`src/rtl/dbus_pkg.sv`:
```
// Shared types and defaults for the cpu data-bus bridge and its posted-write buffer.
package dbus_pkg;

  localparam int DADDRWIDTH_DEF = 16;
  localparam int DWIDTH_DEF     = 16;
  localparam int WBUF_DEPTH_DEF = 4;

  typedef struct packed {
    logic [DADDRWIDTH_DEF-1:0] addr;
    logic [DWIDTH_DEF-1:0]     data;
  } wbuf_entry_t;

  function automatic logic [15:0] sat_inc16(input logic [15:0] value, input logic en);
    return (en && value != 16'hFFFF) ? value + 16'd1 : value;
  endfunction

endpackage

```
`src/rtl/dbus_bridge_if.sv`:
```
// cpu data port plus SRAM port bundle; slave = bridge view, master = cpu/SRAM side.
interface dbus_bridge_if import dbus_pkg::*; #(
  parameter int AW = DADDRWIDTH_DEF,
  parameter int DW = DWIDTH_DEF
);
  logic [AW-1:0] raddr;
  logic          re;
  logic [DW-1:0] rdata;
  logic [AW-1:0] waddr;
  logic [DW-1:0] wdata;
  logic          we;
  logic [AW-1:0] mem_addr;
  logic          mem_re;
  logic          mem_we;
  logic [DW-1:0] mem_wdata;
  logic [DW-1:0] mem_rdata;

  modport slave (
    input  raddr, re, waddr, wdata, we, mem_rdata,
    output rdata, mem_addr, mem_re, mem_we, mem_wdata
  );

  modport master (
    output raddr, re, waddr, wdata, we, mem_rdata,
    input  rdata, mem_addr, mem_re, mem_we, mem_wdata
  );
endinterface

```
`src/rtl/dbus_wbuf.sv`:
```
// Posted-write FIFO with a combinational youngest-match lookup for read forwarding.
module dbus_wbuf import dbus_pkg::*; #(
  parameter int DEPTH = WBUF_DEPTH_DEF
) (
  input  logic                      clk,
  input  logic                      rst_n,
  input  logic                      push,
  input  wbuf_entry_t               push_entry,
  input  logic                      pop,
  input  logic [DADDRWIDTH_DEF-1:0] lookup_addr,
  output wbuf_entry_t               head_entry,
  output logic                      full,
  output logic                      empty,
  output logic                      hit,
  output logic [DWIDTH_DEF-1:0]     hit_data
);
  localparam int PW = $clog2(DEPTH);
  localparam int CW = DEPTH + 1;

  wbuf_entry_t   store [DEPTH];
  logic [PW-1:0] head;
  logic [PW-1:0] tail;
  logic [CW-1:0] count;

  // NOTE: the storage array has no reset; count alone decides which slots are live.
  always_ff @(posedge clk) begin
    if (push) store[tail] <= push_entry;
  end

  // NOTE: state registers use non-blocking assignments so every flop samples pre-edge values.
  always_ff @(posedge clk or negedge rst_n) begin
    if (!rst_n) begin
      head  <= '0;
      tail  <= '0;
      count <= '0;
    end else begin
      if (pop)  head <= head + 1'b1;
      if (push) tail <= tail + 1'b1;
      count <= count + CW'(push) - CW'(pop);
    end
  end

  assign full       = (count == CW'(DEPTH));
  assign empty      = (count == '0);
  assign head_entry = store[head];

  // Walk oldest to youngest so the last live match (the youngest) wins.
  // NOTE: outputs get defaults before the loop so no latch is inferred.
  always_comb begin
    hit      = 1'b0;
    hit_data = '0;
    for (int k = 0; k < DEPTH; k++) begin
      if (CW'(k) < count && store[head + PW'(k)].addr == lookup_addr) begin
        hit      = 1'b1;
        hit_data = store[head + PW'(k)].data;
      end
    end
  end

endmodule

```
`src/rtl/dbus_bridge.sv`:
```
// cpu data bus to single-port SRAM bridge: reads win the port, writes are posted and forwarded.
// Optional statistics counters are enabled by defining DBUS_BRIDGE_STATS_EN.
module dbus_bridge import dbus_pkg::*; #(
  parameter int DADDRWIDTH = DADDRWIDTH_DEF,
  parameter int DWIDTH     = DWIDTH_DEF,
  parameter int WBUF_DEPTH = WBUF_DEPTH_DEF
) (
  input  logic             clk,
  input  logic             rst_n,
  dbus_bridge_if.slave     bus,
  output logic             wbuf_full,
  output logic             wbuf_empty,
  output logic             overflow
`ifdef DBUS_BRIDGE_STATS_EN
  ,
  output logic [15:0]      stat_fwd_hits,
  output logic [15:0]      stat_drain_stalls,
  output logic [15:0]      stat_writes
`endif
);
  wbuf_entry_t           head;
  logic                  lk_hit;
  logic [DWIDTH_DEF-1:0] lk_data;
  logic                  accept_wr;
  logic                  drain;
  logic                  rd_pend_q;
  logic                  fwd_hit_q;
  logic [DWIDTH-1:0]     fwd_data_q;
  logic [DWIDTH-1:0]     rdata_q;
  logic [DWIDTH-1:0]     rdata_now;

  // A write to a full buffer only fits when this cycle's drain frees the head slot.
  assign accept_wr = bus.we & ~(wbuf_full & bus.re);
  assign drain     = ~bus.re & ~wbuf_empty;

  dbus_wbuf #(.DEPTH(WBUF_DEPTH)) u_wbuf (
    .clk         (clk),
    .rst_n       (rst_n),
    .push        (accept_wr),
    .push_entry  ('{addr: DADDRWIDTH_DEF'(bus.waddr), data: DWIDTH_DEF'(bus.wdata)}),
    .pop         (drain),
    .lookup_addr (DADDRWIDTH_DEF'(bus.raddr)),
    .head_entry  (head),
    .full        (wbuf_full),
    .empty       (wbuf_empty),
    .hit         (lk_hit),
    .hit_data    (lk_data)
  );

  assign bus.mem_re    = bus.re;
  assign bus.mem_we    = drain;
  assign bus.mem_addr  = bus.re ? bus.raddr : DADDRWIDTH'(head.addr);
  assign bus.mem_wdata = DWIDTH'(head.data);

  assign rdata_now = fwd_hit_q ? fwd_data_q : bus.mem_rdata;
  assign bus.rdata = rd_pend_q ? rdata_now : rdata_q;

  always_ff @(posedge clk or negedge rst_n) begin
    if (!rst_n) begin
      rd_pend_q  <= 1'b0;
      fwd_hit_q  <= 1'b0;
      fwd_data_q <= '0;
      rdata_q    <= '0;
      overflow   <= 1'b0;
    end else begin
      rd_pend_q <= bus.re;
      if (bus.re) begin
        fwd_hit_q  <= lk_hit;
        fwd_data_q <= DWIDTH'(lk_data);
      end
      if (rd_pend_q) rdata_q <= rdata_now;
      if (bus.we && bus.re && wbuf_full) overflow <= 1'b1;
    end
  end

`ifdef DBUS_BRIDGE_STATS_EN
  always_ff @(posedge clk or negedge rst_n) begin
    if (!rst_n) begin
      stat_fwd_hits     <= '0;
      stat_drain_stalls <= '0;
      stat_writes       <= '0;
    end else begin
      stat_fwd_hits     <= sat_inc16(stat_fwd_hits, bus.re & lk_hit);
      stat_drain_stalls <= sat_inc16(stat_drain_stalls, bus.re & ~wbuf_empty);
      stat_writes       <= sat_inc16(stat_writes, accept_wr);
    end
  end
`endif

endmodule

```
`src/flat_wrapper.sv`:
```
// flat-port wrapper written by rule: the top's interface ports become plain ports
module dbus_bridge_flat import dbus_pkg::*;
#(
  parameter int DADDRWIDTH = DADDRWIDTH_DEF,
  parameter int DWIDTH     = DWIDTH_DEF,
  parameter int WBUF_DEPTH = WBUF_DEPTH_DEF
)
  (clk, rst_n, wbuf_full, wbuf_empty, overflow, bus_raddr, bus_re, bus_waddr, bus_wdata, bus_we, bus_mem_rdata, bus_rdata, bus_mem_addr, bus_mem_re, bus_mem_we, bus_mem_wdata);
  dbus_bridge_if bus_i ();
  input  logic clk;
  input  logic rst_n;
  output logic wbuf_full;
  output logic wbuf_empty;
  output logic overflow;
  input wire logic [$bits(bus_i.raddr)-1:0] bus_raddr;
  input wire logic [$bits(bus_i.re)-1:0] bus_re;
  input wire logic [$bits(bus_i.waddr)-1:0] bus_waddr;
  input wire logic [$bits(bus_i.wdata)-1:0] bus_wdata;
  input wire logic [$bits(bus_i.we)-1:0] bus_we;
  input wire logic [$bits(bus_i.mem_rdata)-1:0] bus_mem_rdata;
  output wire logic [$bits(bus_i.rdata)-1:0] bus_rdata;
  output wire logic [$bits(bus_i.mem_addr)-1:0] bus_mem_addr;
  output wire logic [$bits(bus_i.mem_re)-1:0] bus_mem_re;
  output wire logic [$bits(bus_i.mem_we)-1:0] bus_mem_we;
  output wire logic [$bits(bus_i.mem_wdata)-1:0] bus_mem_wdata;
  assign bus_i.raddr = bus_raddr;
  assign bus_i.re = bus_re;
  assign bus_i.waddr = bus_waddr;
  assign bus_i.wdata = bus_wdata;
  assign bus_i.we = bus_we;
  assign bus_i.mem_rdata = bus_mem_rdata;
  assign bus_rdata = bus_i.rdata;
  assign bus_mem_addr = bus_i.mem_addr;
  assign bus_mem_re = bus_i.mem_re;
  assign bus_mem_we = bus_i.mem_we;
  assign bus_mem_wdata = bus_i.mem_wdata;
  dbus_bridge #(.DADDRWIDTH(DADDRWIDTH), .DWIDTH(DWIDTH), .WBUF_DEPTH(WBUF_DEPTH)) u_core (.clk(clk), .rst_n(rst_n), .bus(bus_i), .wbuf_full(wbuf_full), .wbuf_empty(wbuf_empty), .overflow(overflow));
endmodule
```
`config.mk`:
```
export PLATFORM = asap7
export DESIGN_NAME = dbus_bridge_flat
export DESIGN_NICKNAME = d
export VERILOG_FILES = /design/src/rtl/dbus_pkg.sv /design/src/rtl/dbus_bridge_if.sv /design/src/rtl/dbus_wbuf.sv /design/src/rtl/dbus_bridge.sv /design/src/flat_wrapper.sv
export SDC_FILE = /design/constraint.sdc
export NUM_CORES = 1
export LEC_CHECK = 0
export BUFFER_PORTS_ARGS = -buffer_cell BUFx2_ASAP7_75t_R
export CAP_MARGIN = 10
export CORE_ASPECT_RATIO = 0.5
export CORE_MARGIN = 3
export CORE_UTILIZATION = 55
export CORNER = WC
export DETAILED_ROUTE_END_ITERATION = 8
export PLACE_DENSITY = 0.78
export SLEW_MARGIN = 0
export SYNTH_ARGS = -nofsm -noshare
export SYNTH_HDL_FRONTEND = slang
export SYNTH_SLANG_ARGS = --single-unit
export TNS_END_PERCENT = 30
```
`constraint.sdc`:
```
# times in ps, capacitances in fF
create_clock -name clk -period 740 [get_ports clk]
set_input_delay 148 -clock clk [delete_from_list [all_inputs] [get_ports clk]]
set_output_delay 148 -clock clk [all_outputs]
set_load 5 [all_outputs]
```
==> results of run 1 <==
[cells by family (layout without fill, tap and decap cells)]
group	count (synthesis)	in the layout	synth area share, %
xor+xnor	57	57	5.04
simple gates	490	490	24.7
fa+ha+maj	1	1	0.112
compound gates	554	554	32.8
flops	172	172	29.6
other cells	1	44	0.0240
buf+inv	216	313	7.72
[metrics by stage]
stage | cell area, sq um | utilization [%] | std cells | power, uW | TNS (ps)
2_1_floorplan | 184 | - | 1534 | 1510 | 0
3_3_place_gp | 192 | 60.2 | 1706 | 1650 | 0
3_5_place_dp | 192 | 60.2 | 1706 | 1670 | 0
4_1_cts | 200 | 62.6 | 1738 | 1920 | 0
5_1_grt | 201 | 63.0 | 1747 | 2000 | -1.87
6_report | 201 | 63.0 | 1747 | 1940 | 0
[layer usage]
layer | vias to the layer above | global-route usage, %
M3 | 946 | 18.8
M1 | 5376 | -
M7 | - | 0
M6 | 0 | 0
M5 | 0 | 2.83
M2 | 7757 | 18.1
M4 | 159 | 2.35
[area by class of cell]
class | instances | area, sq um
inverters | 90 | 4.27
repair buffers | 191 | 16.0
fillers | 1611 | 118
flip-flops and latches | 172 | 54.0
clock buffers | 28 | 7.04
multi-input cells | 1102 | 114
clock inverters | 4 | 0.262
tie cells | 44 | 1.92
well taps | 116 | 3.38
[worst paths after layout]
kind / to / slack [ps] / cells past startpoint
min reg2reg: u_core.rdata_q[10]$_DFF_PN0_ / 77 / 1
max reg2reg: u_core.fwd_data_q[8]$_DFFE_PN0P_ / 8 / 13
max in group asynchronous: u_core.fwd_data_q[10]$_DFFE_PN0P_ / 493 / 2
min in group asynchronous: u_core.rdata_q[8]$_DFF_PN0_ / 83 / 1
max: u_core.fwd_data_q[8]$_DFFE_PN0P_ / 8 / 13
min: u_core.u_wbuf.store[2][29]$_DFFE_PP_ / 70 / 2
[registers in the layout (all words and copies together), names as in the netlist]
name / count
u_core.fwd_data_q: 16
u_core.fwd_hit_q: 1
u_core.overflow: 1
u_core.rd_pend_q: 1
u_core.rdata_q: 16
u_core.u_wbuf.count: 5
u_core.u_wbuf.head: 2
u_core.u_wbuf.store: 128
u_core.u_wbuf.tail: 2
[power breakdown]
group          leakage (uW)  internal, uW  switching (uW)
Clock                 0.153           157            89.6
Combinational          1.51           597             624
Sequential            0.487           372            98.4
Total                  2.15          1130             812
[critical path: stages (launching register included)]
cell and delay, ps:
DFFASRHQNx1 115, BUFx6f 48, BUFx6f 38, BUFx3 43
AND2x2 38, AOI21x1 23, AO21x1 39, XNOR2x2 55
AND5x1 32, AND5x1 43, BUFx6f 47, OR5x1 82
AO221x1 53, NAND3x1 27
[timing repair]
action | CTS | global route
cloned | 0 | 2
hold buffers | 0 | 0
endpoints found under the hold margin | 0 | 0
resized for setup | 4 | 15
endpoints found under the setup margin | 16 | 32
setup buffers | 0 | 7
[cells in the mapped netlist, drive strengths merged (5+ instances only)]
| library cell | n |
|---|---|
| OAI21 | 12 |
| OA21 | 60 |
| NAND2 | 136 |
| AO211 | 5 |
| OR2 | 34 |
| AOI21 | 93 |
| AOI211 | 5 |
| DFFHQN | 128 |
| NOR2 | 157 |
| BUF | 126 |
| DFFASRHQN | 44 |
| INV | 90 |
| AND3 | 16 |
| OR5 | 25 |
| AO221 | 28 |
| AO22 | 9 |
| OA211 | 107 |
| XNOR2 | 44 |
| AND2 | 84 |
| NAND3 | 14 |
| AO21 | 221 |
| OR4 | 7 |
| XOR2 | 13 |
| OR3 | 9 |
==> flow_summary.toml, run 1 <==
[critical_path]
crit_fanout = 26
critPathLaunchType = "flop"
r2r_start = "u_core.u_wbuf.head[0]$_DFFE_PN0P_"
cp-end-kind = "flop"
cp.required_ps = 819
startpoint = "u_core.u_wbuf.head[0]$_DFFE_PN0P_"
criticalPathCategory = "reg2reg"
arrival_ps = 811

[yosys]
synth.distinct_cells = 42
synthTopCellsByArea = "DFFHQNx1 (20%), AO21x1 (11%), DFFASRHQNx1 (9.1%), NOR2x1 (7.5%), OA211x2 (6.8%)"
async_reset_ff_share_pct = 25.6
yosysWarningCount = 1
avgSynthCellArea_sq_um = 0.122
synth_cells = 1491
ys_seq_area_share_pct = 29.6
yosys.area.top_type = "DFFHQNx1"
ys.flop_type = "DFFHQNx1"
synthesis.area_sq_um = 182
synth_seq_cells = 172
synth_top_area_share_pct = 20.5

[power_and_ir_drop]
vdd_drop_max_uv = 3080
power.density_nw_per_um2 = 9650
leakage_uw = 2.15

[route]
num_vias = 14200
detail-route-antenna-nets = 0
wire_per_inst_um = 2.59
vias_per_cell = 8.15
drc = 0
routed_wl_um = 4520
top_layer_used = "M5"
drt_iter0_markers = 372
wl_m2_um = 1470
dr_wl_m4_um = 491
drtPass1Iterations = 7
wl_m3_um = 2330

[floorplan]
start_util_pct = 57.1
rows = 46
io_pins = 121
coreArea_sq_um = 319
die_w_um = 31.8
die_area_sq_um = 599
dieHeight_um = 18.9

[timing]
fin_crit_ps = 732
whs_ps = 70.0
tightest_slew_ps = 247
setup_violations = 0
slew_viol_final = 0
fin_ws_ps = 7.50
hold_viol = 0
period_share_pct = 99.0
rsz0062_at_grt = "true"
relSlewSlack_pct = 22.7
finalClockSkew_ps = 9.76
clock.fmax_ghz = 1.37

[clock_network]
cts_inserted_buffers = 17
cts.sinks = 172
clk_pin_slew_worst_paths_ps = 21
clk_path_buf_depth = 2
cts_max_level = 4
root_buffer = "BUFx8"
clk-insertion-delay-late_ps = 118
cts_tree = "done"

[flow_run]
drv_cap = 0

[global_route]
gr-total-overflow = 0
grt_usage_pct = 8.76
grt_pass1_vias = 12800
grt_first_pass_wirelength_um = 6830
grt_max_degree = 83

[placed_design]
portBuffers = 120
post-dp-hpwl_um = 3280
preCtsSetupSlack_ps = 16.6
gp_congestion = 0.638

[layout]
drive_gt1_share_pct = 35.1
layout_common_cells = "AO21x1 (221), BUFx2 (160), NOR2x1 (157)"
nets = 1687
final_common_cell = "AO21x1"
area_delta_synth_final_pct = 10.3
n_antenna_cell = 0

[worst_hold_path]
worstHoldStart = "bus_waddr[13]"
hold_class = "in2reg"

[run_status]
status = "finished, final reports clean"
(Power assumes the default switching activity.)
==> run 2, diff against run 1 <==
Settings changed: GPL_ROUTABILITY_DRIVEN set to 0, MAX_ROUTING_LAYER set to M5, SETUP_SLACK_MARGIN set to 30.0.
==> run 2 against run 1 <==
Net effect:
- routed wire length decreased by 0.53%
- largest cell class unchanged
- combinational power is essentially flat
- design area is 0.85% higher
- clock power up 6%
- critical path depth shrank 3
- power grew 1.4%
- highest routed layer unchanged
==> flow_summary.toml, run 2 (same netlist as run 1, synthesis figures left out) <==
[run_status]
status = "finished, final reports clean"

[route]
drt_iter0_markers = 390
detail-route-antenna-nets = 0
routed_wl_um = 4490
vias_per_cell = 8.05
drc = 0
drtPass1Iterations = 4
wire_per_inst_um = 2.57
num_vias = 14100

[power_and_ir_drop]
leakage_uw = 2.19
power.density_nw_per_um2 = 9700
vdd_drop_max_uv = 3680

[layout]
regArea_sq_um = 54.0
area_delta_synth_final_pct = 11.2
reg_top3 = "u_core.u_wbuf.store: 128 flops, u_core.fwd_data_q: 16 flops, u_core.rdata_q: 16 flops"
drive_gt1_share_pct = 35.4
layout_common_cells = "AO21x1 (221), BUFx2 (159), NOR2x1 (157)"
nets = 1692
multi_input_area_sq_um = 114
fin_cells = 1750
finish.utilization_pct = 63.5
n_antenna_cell = 0
final_common_cell = "AO21x1"
registers.top_by_ff_count = "u_core.u_wbuf.store"
largest_reg_flops = 128
num-fill-cells = 1617

[placed_design]
portBuffers = 120
placed_cells = 1706
post-dp-hpwl_um = 3240

[critical_path]
cp_slowest_cell = "DFFASRHQNx1"
critical_path.most_common_cell = "OR5x1"
criticalPathCategory = "reg2reg"
cp-end-kind = "flop"
arrival_ps = 814
crit_fanout = 59
ff2ff_path_depth = 10
cpLargestDelayFamily = "simple AND/OR/NAND/NOR gates"
critPathLaunchType = "flop"
path_buf_inv = 2
r2r-end = "u_core.fwd_data_q[7]$_DFFE_PN0P_"
r2r_start = "u_core.u_wbuf.head[1]$_DFFE_PN0P_"
rrSetupSlack_ps = 2
cp.required_ps = 817
path_cells = "BUFx12 > OA211x2 > AO21x1 > XNOR2x1 > OR3x1 > OR5x1 > BUFx6f > OR5x1 > AO221x1 > NAND3x1"
max_stage_delay_ps = 101

[clock_network]
clk_path_buf_depth = 2
clk-insertion-delay-late_ps = 117
holdBufCountCts = 0
clk_pin_slew_worst_paths_ps = 20
root_buffer = "BUFx8"
cts_tree = "done"
cts_inserted_buffers = 17
cts.sinks = 172
cts_max_level = 4

[floorplan]
die_area_sq_um = 599
coreArea_sq_um = 319
start_util_pct = 57.1
io_pins = 121
die_w_um = 31.8
dieHeight_um = 18.9
rows = 46

[timing]
whs_ps = 70.4
rsz0062_at_grt = "true"
clock.fmax_ghz = 1.36
finalClockSkew_ps = 10.9
fin_crit_ps = 738
fin_tns_setup_ps = 0
period_share_pct = 99.7
hold_viol = 0
setup_violations = 0
relSlewSlack_pct = 25.3
tightest_slew_ps = 239
slew_viol_final = 0

[worst_hold_path]
hold_class = "in2reg"
holdPathStages = 2
hold_end = "u_core.u_wbuf.store[2][26]$_DFFE_PP_"
worstHoldStart = "bus_waddr[10]"

[global_route]
grt_pass1_vias = 12800
grt_max_degree = 83
gr-total-overflow = 0
grt_usage_pct = 11.3
grt_first_pass_wirelength_um = 6790

[flow_run]
drv_cap = 0
## run 2: cell count changes in the layout (fill, tap and decap cells not counted), sizes merged
| cell | previous run | this run |
|---|---|---|
| INV | 93 | 91 |
| BUF | 219 | 224 |
## run 2: final cells by class
cell class              instances  share of cell area [%]
inverters                      90                    2.11
flip-flops and latches        172                    26.6
clock inverters                 2                  0.0575
multi-input cells            1102                    56.4
tie cells                      44                   0.949
well taps                     116                    1.67
repair buffers                196                    8.38
clock buffers                  28                    3.81
## run 2: worst reg2reg max path, delay by kind of cell, from the launching register on
family	cells	stage delay, ps
and+or+nand+nor	4	240
buffers and inverters	2	110
AOI/OAI and AO/OA	3	206
xor gates and xnor gates	1	43
DFF	1	101
## run 2: power by group
group          total [uW]  switching [uW]  internal (uW)
logic                1230             627            605
registers             471            97.6            373
clock network         263            88.9            174
## run 2: how the worst max path moves through the flow
stage | slack [ps] | cells after the start | startpoint | to
detailed placement | 20 | 12 | u_core.u_wbuf.head[0]$_DFFE_PN0P_ | u_core.fwd_data_q[12]$_DFFE_PN0P_
global placement | 29 | 13 | u_core.u_wbuf.head[0]$_DFFE_PN0P_ | u_core.fwd_data_q[5]$_DFFE_PN0P_
floorplan | 52 | 11 | u_core.u_wbuf.head[1]$_DFFE_PN0P_ | u_core.fwd_data_q[10]$_DFFE_PN0P_
CTS | 16 | 12 | u_core.u_wbuf.head[1]$_DFFE_PN0P_ | u_core.fwd_data_q[5]$_DFFE_PN0P_
global route | -4 | 12 | u_core.u_wbuf.head[0]$_DFFE_PN0P_ | u_core.fwd_data_q[7]$_DFFE_PN0P_
finish | 2 | 10 | u_core.u_wbuf.head[1]$_DFFE_PN0P_ | u_core.fwd_data_q[7]$_DFFE_PN0P_
## run 2: metal layers
metal / up-vias / wire length, um / GRT usage, %
M1: 5383 / - / -
M3: 869 / 2300 / 18.7
M6: 0 / 0 / -
M2: 7653 / 1500 / 17.9
M4: 177 / 436 / 2.10
M5: 0 / 249 / 3.18
M7: - / 0 / -
## run 2: through the flow
stage / instance area (sq um) / worst slack (ps) / total power (uW)
2_1_floorplan: 184 / 52.2 / 1510
3_3_place_gp: 192 / 28.7 / 1650
3_5_place_dp: 192 / 19.6 / 1670
4_1_cts: 201 / 16.3 / 1940
5_1_grt: 203 / -3.70 / 2030
6_report: 203 / 2.37 / 1970
## run 2: what timing repair did
item                       CTS  global route
setup buffers                5             6
pin swaps                    0             3
cloned                       1             2
resized for setup           11            24
setup endpoints to repair   33            37
hold endpoints to repair     0             0
